--- src/rtl/rv_pkg.sv ---
`default_nettype none
// ============================================================================
// Module      : rv_pkg
// Description : Shared types for the multiply/divide unit: the RISC-V M
//               funct3 operation encoding, the MDU control state encoding,
//               and small decode helpers on the operation code.
// Revision    : 1.0 - initial release
// ============================================================================
package rv_pkg;

    typedef enum logic [2:0] {
        OP_MUL    = 3'd0,
        OP_MULH   = 3'd1,
        OP_MULHSU = 3'd2,
        OP_MULHU  = 3'd3,
        OP_DIV    = 3'd4,
        OP_DIVU   = 3'd5,
        OP_REM    = 3'd6,
        OP_REMU   = 3'd7
    } op_e;

    typedef enum logic [1:0] {
        ST_IDLE = 2'd0,
        ST_CALC = 2'd1,
        ST_FIX  = 2'd2
    } state_e;

    // funct3[2] separates the divide group from the multiply group.
    function automatic logic op_is_div(input op_e op);
        return op[2];
    endfunction

    // Within the divide group, funct3[1] selects the remainder.
    function automatic logic op_is_rem(input op_e op);
        return op[2] & op[1];
    endfunction

endpackage
`default_nettype wire

--- src/rtl/rv_cneg.sv ---
`default_nettype none
// ============================================================================
// Module      : rv_cneg
// Description : Conditional two's-complement negate. dout = neg ? -din : din.
// Ports       : neg  - negate request
//               din  - WIDTH-bit input value
//               dout - WIDTH-bit (possibly negated) output value
// Revision    : 1.0 - initial release
// ============================================================================
module rv_cneg #(
    parameter int WIDTH = 32
) (
    input  logic             neg,
    input  logic [WIDTH-1:0] din,
    output logic [WIDTH-1:0] dout
);

    assign dout = neg ? (~din + {{(WIDTH-1){1'b0}}, 1'b1}) : din;

endmodule
`default_nettype wire

--- src/rtl/rv_mdu.sv ---
`default_nettype none
// ============================================================================
// Module      : rv_mdu
// Description : Multicycle RISC-V M-extension multiply/divide unit. Works on
//               operand magnitudes (radix-2 shift-add multiply, restoring
//               divide) and fixes the sign in a final cycle. Latency is a
//               fixed DPWIDTH+1 cycles from start to done.
// Ports       : clk, rst        - clock, synchronous active-high reset
//               start, op       - request pulse and funct3 operation
//               opa, opb        - rs1/rs2 operands, sampled with start
//               busy, done      - in-progress flag, one-cycle completion pulse
//               result          - registered result, held until next completion
// Revision    : 1.0 - initial release
// ============================================================================
module rv_mdu
    import rv_pkg::*;
#(
    parameter int DPWIDTH = 32
) (
    input  logic               clk,
    input  logic               rst,
    input  logic               start,
    input  logic [2:0]         op,
    input  logic [DPWIDTH-1:0] opa,
    input  logic [DPWIDTH-1:0] opb,
    output logic               busy,
    output logic               done,
    output logic [DPWIDTH-1:0] result
);

    localparam int                 CW    = $clog2(DPWIDTH);
    localparam logic [DPWIDTH-1:0] C_MIN = {1'b1, {(DPWIDTH-1){1'b0}}};
    localparam logic [CW-1:0]      C_CNT_LOAD = CW'(DPWIDTH-1);

    // ---------------- control FSM ----------------
    state_e r_state, w_state_next;
    logic   w_load, w_fix;
    logic [CW-1:0] r_cnt;

    always_ff @(posedge clk) begin
        if (rst) r_state <= ST_IDLE;
        else     r_state <= w_state_next;
    end

    always_comb begin
        w_state_next = r_state;
        w_load       = 1'b0;
        w_fix        = 1'b0;
        case (r_state)
            ST_IDLE: if (start) begin
                w_load       = 1'b1;
                w_state_next = ST_CALC;
            end
            ST_CALC: if (r_cnt == '0) w_state_next = ST_FIX;
            ST_FIX: begin
                w_fix        = 1'b1;
                w_state_next = ST_IDLE;
            end
            default: w_state_next = ST_IDLE;
        endcase
    end

    // ---------------- load-time decode ----------------
    op_e w_op;
    logic w_a_signed, w_b_signed, w_sa, w_sb, w_is_div, w_neg, w_dz, w_ovf;
    logic [DPWIDTH-1:0] w_a_mag, w_b_mag;

    assign w_op       = op_e'(op);
    assign w_a_signed = (w_op == OP_MULH) || (w_op == OP_MULHSU) ||
                        (w_op == OP_DIV)  || (w_op == OP_REM);
    assign w_b_signed = (w_op == OP_MULH) || (w_op == OP_DIV) || (w_op == OP_REM);
    assign w_sa       = w_a_signed & opa[DPWIDTH-1];
    assign w_sb       = w_b_signed & opb[DPWIDTH-1];
    assign w_is_div   = op_is_div(w_op);
    // Remainder takes the dividend's sign; product and quotient take the xor.
    assign w_neg      = op_is_rem(w_op) ? w_sa : (w_sa ^ w_sb);
    assign w_dz       = w_is_div && (opb == '0);
    assign w_ovf      = ((w_op == OP_DIV) || (w_op == OP_REM)) &&
                        (opa == C_MIN) && (opb == '1);

    rv_cneg #(.WIDTH(DPWIDTH)) u_abs_a (.neg(w_sa), .din(opa), .dout(w_a_mag));
    rv_cneg #(.WIDTH(DPWIDTH)) u_abs_b (.neg(w_sb), .din(opb), .dout(w_b_mag));

    // ---------------- datapath registers ----------------
    // r_acc is the product accumulator {hi, lo/multiplier} when multiplying
    // and the {remainder, quotient/dividend} pair when dividing.
    op_e                  r_op;
    logic [2*DPWIDTH-1:0] r_acc;
    logic [DPWIDTH-1:0]   r_opnd;   // multiplicand or divisor magnitude
    logic [DPWIDTH-1:0]   r_opa;    // raw rs1, returned as remainder on /0
    logic                 r_neg, r_dz, r_ovf, r_busy, r_done;
    logic [DPWIDTH-1:0]   r_result;

    logic [DPWIDTH:0] w_msum, w_dshift, w_ddiff;

    assign w_msum   = {1'b0, r_acc[2*DPWIDTH-1:DPWIDTH]} +
                      {1'b0, (r_acc[0] ? r_opnd : {DPWIDTH{1'b0}})};
    assign w_dshift = {r_acc[2*DPWIDTH-1:DPWIDTH], r_acc[DPWIDTH-1]};
    assign w_ddiff  = w_dshift - {1'b0, r_opnd};

    // ---------------- sign fix and output select ----------------
    logic [2*DPWIDTH-1:0] w_prod;
    logic [DPWIDTH-1:0]   w_div_mag, w_div_res, w_fix_res;

    assign w_div_mag = op_is_rem(r_op) ? r_acc[2*DPWIDTH-1:DPWIDTH] : r_acc[DPWIDTH-1:0];

    rv_cneg #(.WIDTH(2*DPWIDTH)) u_neg_prod (.neg(r_neg), .din(r_acc),     .dout(w_prod));
    rv_cneg #(.WIDTH(DPWIDTH))   u_neg_div  (.neg(r_neg), .din(w_div_mag), .dout(w_div_res));

    always_comb begin
        w_fix_res = w_div_res;
        case (r_op)
            OP_MUL:                       w_fix_res = w_prod[DPWIDTH-1:0];
            OP_MULH, OP_MULHSU, OP_MULHU: w_fix_res = w_prod[2*DPWIDTH-1:DPWIDTH];
            OP_DIV, OP_DIVU: begin
                if (r_dz)       w_fix_res = '1;
                else if (r_ovf) w_fix_res = C_MIN;
            end
            OP_REM, OP_REMU: begin
                if (r_dz)       w_fix_res = r_opa;
                else if (r_ovf) w_fix_res = '0;
            end
            default:            w_fix_res = w_div_res;
        endcase
    end

    always_ff @(posedge clk) begin
        if (rst) begin
            r_op     <= OP_MUL;
            r_acc    <= '0;
            r_opnd   <= '0;
            r_opa    <= '0;
            r_neg    <= 1'b0;
            r_dz     <= 1'b0;
            r_ovf    <= 1'b0;
            r_cnt    <= '0;
            r_busy   <= 1'b0;
            r_done   <= 1'b0;
            r_result <= '0;
        end else begin
            r_done <= w_fix;
            if (w_load) begin
                r_op   <= w_op;
                r_acc  <= {{DPWIDTH{1'b0}}, (w_is_div ? w_a_mag : w_b_mag)};
                r_opnd <= w_is_div ? w_b_mag : w_a_mag;
                r_opa  <= opa;
                r_neg  <= w_neg;
                r_dz   <= w_dz;
                r_ovf  <= w_ovf;
                r_cnt  <= C_CNT_LOAD;
                r_busy <= 1'b1;
            end else if (r_state == ST_CALC) begin
                r_cnt <= r_cnt - CW'(1);
                if (!op_is_div(r_op)) begin
                    r_acc <= {w_msum, r_acc[DPWIDTH-1:1]};
                end else if (!w_ddiff[DPWIDTH]) begin
                    r_acc <= {w_ddiff[DPWIDTH-1:0], r_acc[DPWIDTH-2:0], 1'b1};
                end else begin
                    r_acc <= {w_dshift[DPWIDTH-1:0], r_acc[DPWIDTH-2:0], 1'b0};
                end
            end else if (w_fix) begin
                r_result <= w_fix_res;
                r_busy   <= 1'b0;
            end
        end
    end

    assign busy   = r_busy;
    assign done   = r_done;
    assign result = r_result;

endmodule
`default_nettype wire

--- config.mk ---
export PLATFORM = asap7
export DESIGN_NAME = rv_mdu
export DESIGN_NICKNAME = d
export VERILOG_FILES = /design/src/rtl/rv_pkg.sv /design/src/rtl/rv_cneg.sv /design/src/rtl/rv_mdu.sv
export SDC_FILE = /design/constraint.sdc
export NUM_CORES = 1
export LEC_CHECK = 0
export ABC_AREA = 0
export BUFFER_PORTS_ARGS = -buffer_cell BUFx3_ASAP7_75t_R
export CAP_MARGIN = 20
export CORE_MARGIN = 1
export CORE_UTILIZATION = 45
export CORNER = TC
export CTS_CLUSTER_SIZE = 16
export DETAILED_ROUTE_END_ITERATION = 12
export MAX_ROUTING_LAYER = M5
export PLACE_DENSITY_LB_ADDON = 0.1
export SYNTH_ARGS = -nofsm -noshare
export SYNTH_HDL_FRONTEND = slang
export SYNTH_SLANG_ARGS = --single-unit
--- constraint.sdc ---
# times in ps, capacitances in fF
create_clock -name clk -period 600 [get_ports clk]
set_input_delay 90 -clock clk [delete_from_list [all_inputs] [get_ports clk]]
set_output_delay 90 -clock clk [all_outputs]
set_load 1 [all_outputs]
==> metrics.md, run 1 <==
| Metric | Value |
|---|---|
| Xor and xnor area share after synthesis | `17.33%` |
| Status | `finished clean` |
| Leakage | `276.8 nW` |
| Min cycle time layout | `535.3 ps` |
| Dominant cell type by area after synthesis | `DFFHQNx1` |
| Share of layout cells above drive strength 1 | `45.75%` |
| Total grt overflow | `0` |
| CP Class | `flip-flop to flip-flop` |
| Most instantiated library cell after synthesis | `AO21x1` |
| Startpoint types | `flip-flop` |
| DRT iter0 DRCs | `583` |
| Number of global-route vias before repair | `19930` |
| FILL cells | `3294` |
| Pre-antenna DRT Iters | `4` |
| Multi-input logic area | `209.6 um^2` |
| Element type at the critical path end | `flip-flop` |
| Type of the tightest min-delay check | `input pin to flip-flop` |
| Max-cap violations | `0` |
| Starting density of the core | `45.46%` |
| Wire per inst | `3.419 um` |
| Clock slew at reported path FFs | `15 ps` |
| CP max-delay cell | `DFFHQNx2` |
| Setup violators final | `0` |
| RSZ-0062 raised after global routing | `false` |
| H-tree levels | `4` |
| Drt total wl | `8.866 mm` |
| First-pass GRT wire length | `12.59 mm` |
| Total GRT Usage | `18.46%` |
| Total CTS buffers | `17` |
| Ys flop type | `DFFHQNx1` |
| Crit path max fanout | `53` |
| Synth Cell Area | `282.4 um^2` |
| Hold_sp | `opb[30]` |
| Adder-Cell Fraction of Synth Area | `2.143%` |
| Die area | `731.6 um^2` |
| Post-synthesis compound-gate area fraction | `30.68%` |
| Residual DRC | `0` |
| Cells after synthesis | `2402` |
| Top post-synthesis cells by count | `271 x AO21x1, 234 x XNOR2x2, 210 x AND2x2` |
| Area contributors post-synth | `DFFHQNx1 18%, XNOR2x2 13%, AO21x1 8.4%, AND2x2 6.5%, BUFx2 5.2%` |
| CTS tree | `built` |
| FFs w/ async S/R, synth | `0%` |
| Post-DRT Antenna Nets | `0` |
| VDD IR max | `3142 uV` |
| I/O Pins | `104` |
| Post-Syn Nets | `2474` |
| Crit path cell chain | `BUFx10 > OA21x2 > OR4x1 > OR5x1 > OA211x2 > NAND3x1 > AO31x2 > AND2x2 > AO221x1 > XOR2x2 > OA21x2 > OA211x2` |
| Worst Setup SP | `r_acc[0]$_SDFFE_PP0P_` |
| Yosys warnings | `1` |
| Fin util | `48.06%` |
| Worst-skew pair later-pin latency | `86 ps` |
| Core area | `621.1 um^2` |
| Max clock buf depth | `2` |
| Gpl congestion | `0.7090` |
| Achievable Freq | `1868 MHz` |
| Die width | `27.05 um` |
| Total power draw | `1.611 mW` |
| Seq/Total Area, Yosys | `18.07%` |
| Synth cell types | `42` |
| Relative slew slack | `25.91%` |
| Area Growth Syn to Fin | `5.716%` |
| Slew Limit Fails | `0` |
| Worst EP required | `673 ps` |
| Worst-margin pin slew | `237.1 ps` |
| Die H | `27.05 um` |
| CTS resizes | `0` |
| Share of the synthesized area in the top cell type | `18.07%` |
| Routed vias | `23460` |
| Mean Syn Cell Area | `0.1176 um^2` |
| Row cnt | `92` |
| Hold_buf cts | `0` |
| Root Driver | `BUFx8` |
| Largest net degree at the start of global routing | `60` |
| Simple logic cell fraction of the synthesized area | `24.07%` |
| CP max stage delay | `77 ps` |
| Setup bufs post-CTS | `0` |
| Post-Layout Inst Area | `298.5 um^2` |
| Area after DPL | `289.2 um^2` |
| Critical Path AT | `608 ps` |
| Clk sinks | `175` |
| Fin. Hold Viols | `0` |
| R2R Path Start | `r_acc[0]$_SDFFE_PP0P_` |
| Setup TNS Final | `0 ps` |
| Max Clock Skew | `11.30 ps` |
| NumNets Final | `2468` |
| Final period utilization | `89.22%` |
| Dpl hpwl | `7.032 mm` |
| Pwr Density | `5396 mW/mm^2` |
| Diodes inserted | `0` |
| Flops & latches, synth | `175` |
| Buffers added on ports | `103` |
| Largest family of logic cells by synthesized area | `compound AO/OA/AOI/OAI gates` |
| Register cell area after layout | `51.09 um^2` |
| DR vias/cell | `9.047` |
-- power breakdown --
| part | switching (mW) | internal (mW) |
|---|---|---|
| clock network | 0.187 | 0.225 |
| registers | 0.0542 | 0.385 |
| logic | 0.358 | 0.401 |
-- kinds of logic (layout without fill, tap and decap cells) --
| kind of cell | Yosys count | in the layout |
|---|---|---|
| flops | 175 | 175 |
| xor+xnor | 305 | 305 |
| fa+ha+maj | 45 | 45 |
| simple gates | 750 | 750 |
| compound gates | 770 | 770 |
| buf+inv | 357 | 364 |
-- worst max-delay path: cells and delay by family, from the launching register on --
kind,cells,cell delay [ps]
buffers and inverters,1,38
flip-flops,1,77
XOR/XNOR,1,29
AND/OR/NAND/NOR,4,127
AO/OA/AOI/OAI,6,214
-- state kept, by name, indices dropped and copies added (netlist names) --
name	cells
busy	1
done	1
r_acc	64
r_cnt	5
r_dz	1
r_neg	1
r_op	3
r_opa	32
r_opnd	32
r_ovf	1
r_state	2
result	32
-- cell type report --
class | instances | area share, %
Multi-Input combinational cell | 1870 | 70.21
Sequential cell | 175 | 17.12
Timing Repair Buffer | 182 | 5.529
Inverter | 150 | 2.218
Clock buffer | 18 | 1.924
Tap cell | 184 | 1.797
Clock inverter | 14 | 1.206
-- path summary, 6_finish.rpt --
check	to	slack (ps)	cells past startpoint
max	r_acc[60]$_SDFFE_PP0P_	65	12
min	r_acc[30]$_SDFFE_PP0P_	34	3
max reg2reg	r_acc[60]$_SDFFE_PP0P_	65	12
min reg2reg	result[8]$_SDFFE_PP0P_	55	1
-- metrics by stage --
stage | hold slack, ps | setup WS [ps] | cells
6_report | 33.62 | 64.68 | 2593
4_1_cts | 29.20 | 74.72 | 2593
2_1_floorplan | 50.55 | 3.410 | 2402
5_1_grt | 30.81 | 60.38 | 2593
3_5_place_dp | 54.62 | 45.45 | 2561
3_3_place_gp | 55.44 | 49.04 | 2561
-- layer usage --
metal | vias up | GRT usage [%] | routed length (um)
M6 | 0 | - | 0
M2 | 13190 | 33.44 | 3416
M1 | 8464 | - | -
M3 | 1629 | 28.08 | 4218
M5 | 0 | 2.633 | 225
M4 | 178 | 4.869 | 1004
M7 | - | - | 0
-- cells in the final DEF, fill, tap and decap left out, types with 14 or more instances in the layout --
cell and count:
AO22x1 14, AND3x1 94, OA21x2 107, AO32x1 32, XNOR2x2 234, AO21x1 270
NOR2x1 103, AOI211x1 26, OR2x2 63, AO221x1 86, AOI21x1 47, AND5x1 20
MAJx2 43, DFFHQNx1 172, AND2x2 210, AND4x1 40, OA211x2 125, BUFx16f 16
INVx1 146, OR3x1 57, NAND2x1 131, OAI21x1 23, OR4x1 15, BUFx3 173
XOR2x2 70
No activity file was read; power rests on OpenSTA's default activity.
==> run 2, diff against run 1 <==
SYNTH_HIERARCHICAL = 1   (was not set)
SYNTH_MINIMUM_KEEP_SIZE = 0   (was not set)
==> run 2 against run 1 <==
  * Critical endpoint is now r_acc[61]$_SDFFE_PP0P_
  * Global-route usage decreased by 0.38 points
  * Final cell count increased by 11%
  * Register-to-register slack about the same
  * Sequential cell count unchanged
  * Area after synthesis increased by 12%
  * Highest routed layer unchanged
  * Critical path depth decreased by 1
==> metrics.md, run 2 <==
| Metric | Value |
|---|---|
| Status | `finished clean` |
| Setup violators final | `0` |
| Max clock buf depth | `2` |
| Crit path cell chain | `BUFx10 > NOR2x1 > AND2x2 > AO32x1 > AO21x1 > AOI211x1 > OA211x2 > OA31x2 > XNOR2x1 > OR3x1 > OA211x2` |
| Buffers added on ports | `103` |
| Yosys warnings | `36` |
| H-tree levels | `4` |
| Slew Limit Fails | `0` |
| Wire length on M4 | `1.142 mm` |
| Achievable Freq | `1873 MHz` |
| RSZ-0062 raised after global routing | `false` |
| VDD IR max | `3062 uV` |
| Setup bufs post-CTS | `0` |
| Seq/Total Area, Yosys | `16.13%` |
| CP delay by family, top | `compound AO/OA/AOI/OAI gates` |
| Flops & latches, synth | `175` |
| Dpl hpwl | `7.635 mm` |
| Total CTS buffers | `17` |
| Min cycle time layout | `533.9 ps` |
| Post-Syn Nets | `2738` |
| Wl on M2 | `3.832 mm` |
| Worst-margin pin slew | `265.8 ps` |
| Most common cell after layout, fill and taps aside | `NAND2x1` |
| Post-DRT Antenna Nets | `0` |
| Leakage | `299.0 nW` |
| CTS resizes | `0` |
| Crit path max fanout | `56` |
| Share of layout cells above drive strength 1 | `44.47%` |
| Max-cap violations | `0` |
| Largest net degree at the start of global routing | `71` |
| Startpoint types | `flip-flop` |
| Mean Syn Cell Area | `0.1187 um^2` |
| Total grt overflow | `0` |
| Area contributors post-synth | `DFFHQNx1 16%, XNOR2x2 8.4%, NAND2x1 6.6%, OA21x2 6.4%, XOR2x2 5.7%` |
| First-pass GRT wire length | `14.02 mm` |
| I/O Pins | `104` |
| FILL cells | `3666` |
| Die H | `28.52 um` |
| Most instantiated library cell after synthesis | `NAND2x1` |
| CP max-delay cell | `DFFHQNx3` |
| Row cnt | `97` |
| DRT iter0 DRCs | `882` |
| Total GRT Usage | `18.08%` |
| Die width | `28.52 um` |
| Synth cell types | `53` |
| Worst-skew pair later-pin latency | `86 ps` |
| Register cell area after layout | `51.07 um^2` |
| DR vias/cell | `9.108` |
| CTS tree | `built` |
| Element type at the critical path end | `flip-flop` |
| Share of the synthesized area in the top cell type | `16.13%` |
| Setup TNS Final | `0 ps` |
| Commonest non-fill, non-tap cells in the layout | `240 x NAND2x1, 197 x OA21x2, 186 x INVx1, 173 x DFFHQNx1, 166 x XNOR2x2` |
| Gpl congestion | `0.7387` |
| Clock slew at reported path FFs | `16 ps` |
| Placement Setup Slack | `81.26 ps` |
| Core area | `693.0 um^2` |
| Wire per inst | `3.404 um` |
| Routed vias | `26320` |
| NumNets Final | `2706` |
| Multi-input logic area | `237.5 um^2` |
| Dominant cell type by area after synthesis | `DFFHQNx1` |
| FFs w/ async S/R, synth | `0%` |
| Max FFs per register | `64` |
| Clk sinks | `175` |
| Synth Cell Area | `316.4 um^2` |
| Type of the tightest min-delay check | `input pin to flip-flop` |
| Pre-antenna DRT Iters | `4` |
| Top post-synthesis cells by count | `240 x NAND2x1, 197 x OA21x2, 190 x INVx1` |
| Top reg by flops | `r_acc` |
| Critical Path AT | `610 ps` |
| Starting density of the core | `45.65%` |
| Fin. Hold Viols | `0` |
| M3 WL | `4.614 mm` |
| Ys flop type | `DFFHQNx1` |
| CP Class | `flip-flop to flip-flop` |
| Number of global-route vias before repair | `22370` |
| Residual DRC | `0` |
| WP buf/inv | `1` |
| CP max stage delay | `94 ps` |
| Root Driver | `BUFx8` |
| Relative slew slack | `16.95%` |
| Area Growth Syn to Fin | `4.023%` |
| Max Clock Skew | `8.139 ps` |
| Drt total wl | `9.839 mm` |
| Hold_buf cts | `0` |
| Final period utilization | `88.98%` |
| Diodes inserted | `0` |
| Worst EP required | `676 ps` |
| Die area | `813.1 um^2` |
| Pwr Density | `4939 mW/mm^2` |
| Cells after synthesis | `2666` |
| Final WS setup | `66.11 ps` |
| Most used cell, CP | `OA211x2` |
==> run 2: changes by cell type in the layout (fill, tap and decap cells not counted), moves of 42 or more <==
cell,delta
OR4x1,+105
AND2x2,-50
XOR2x2,+43
NAND2x1,+109
OR3x1,+42
XNOR2x2,-68
AO21x1,-130
OA21x2,+90
==> run 2: final cells by class <==
type,count,area share (%)
tap,243,2.153
inverter,212,3.079
timing repair buffer,160,4.466
multi-input combinational,2068,72.17
clock buffer,18,1.746
clock inverter,14,0.8683
sequential,175,15.52
==> run 2: logic make-up (layout without fill, tap and decap cells) <==
group	count (synthesis)	after routing	share of synthesized area [%]
buffers and inverters	423	404	8.798
and+or+nand+nor	952	952	27.96
adders and majority gates	34	34	1.456
AOI/OAI and AO/OA	785	785	30.51
xor gates and xnor gates	297	297	15.14
DFF	175	175	16.13
==> run 2: worst paths after layout <==
kind,startpoint,to,slack [ps],cells after the start
setup reg to reg,r_acc[0]$_SDFFE_PP0P_,r_acc[61]$_SDFFE_PP0P_,66,11
hold / removal,opa[9],r_opa[9]$_SDFFE_PP0P_,40,2
setup / recovery,r_acc[0]$_SDFFE_PP0P_,r_acc[61]$_SDFFE_PP0P_,66,11
hold reg to reg,r_acc[27]$_SDFFE_PP0P_,r_acc[27]$_SDFFE_PP0P_,59,1
==> run 2: layer usage <==
layer	global-route usage [%]	vias up	share of wire, %
M5	2.670	0	2.5
M3	26.95	1907	47
M7	-	-	0
M6	-	0	0
M4	4.184	185	12
M2	33.94	14730	39
M1	-	9496	-
==> run 2: power breakdown <==
group          switching, mW  total [mW]  internal [mW]
combinational          0.398       0.792          0.394
clock                  0.184       0.406          0.222
sequential            0.0438       0.427          0.383
==> run 2: through the flow <==
step	utilization, %	instances	hold WS, ps	power (mW)	cell area, um^2
floorplan	-	2666	55.41	1.114	316.4
global placement	46.22	2857	58.16	1.215	320.3
detailed placement	46.25	2858	58.54	1.218	320.5
CTS	47.49	2890	34.44	1.617	329.1
global route	47.49	2890	32.90	1.666	329.1
finish	47.49	2890	39.53	1.625	329.1
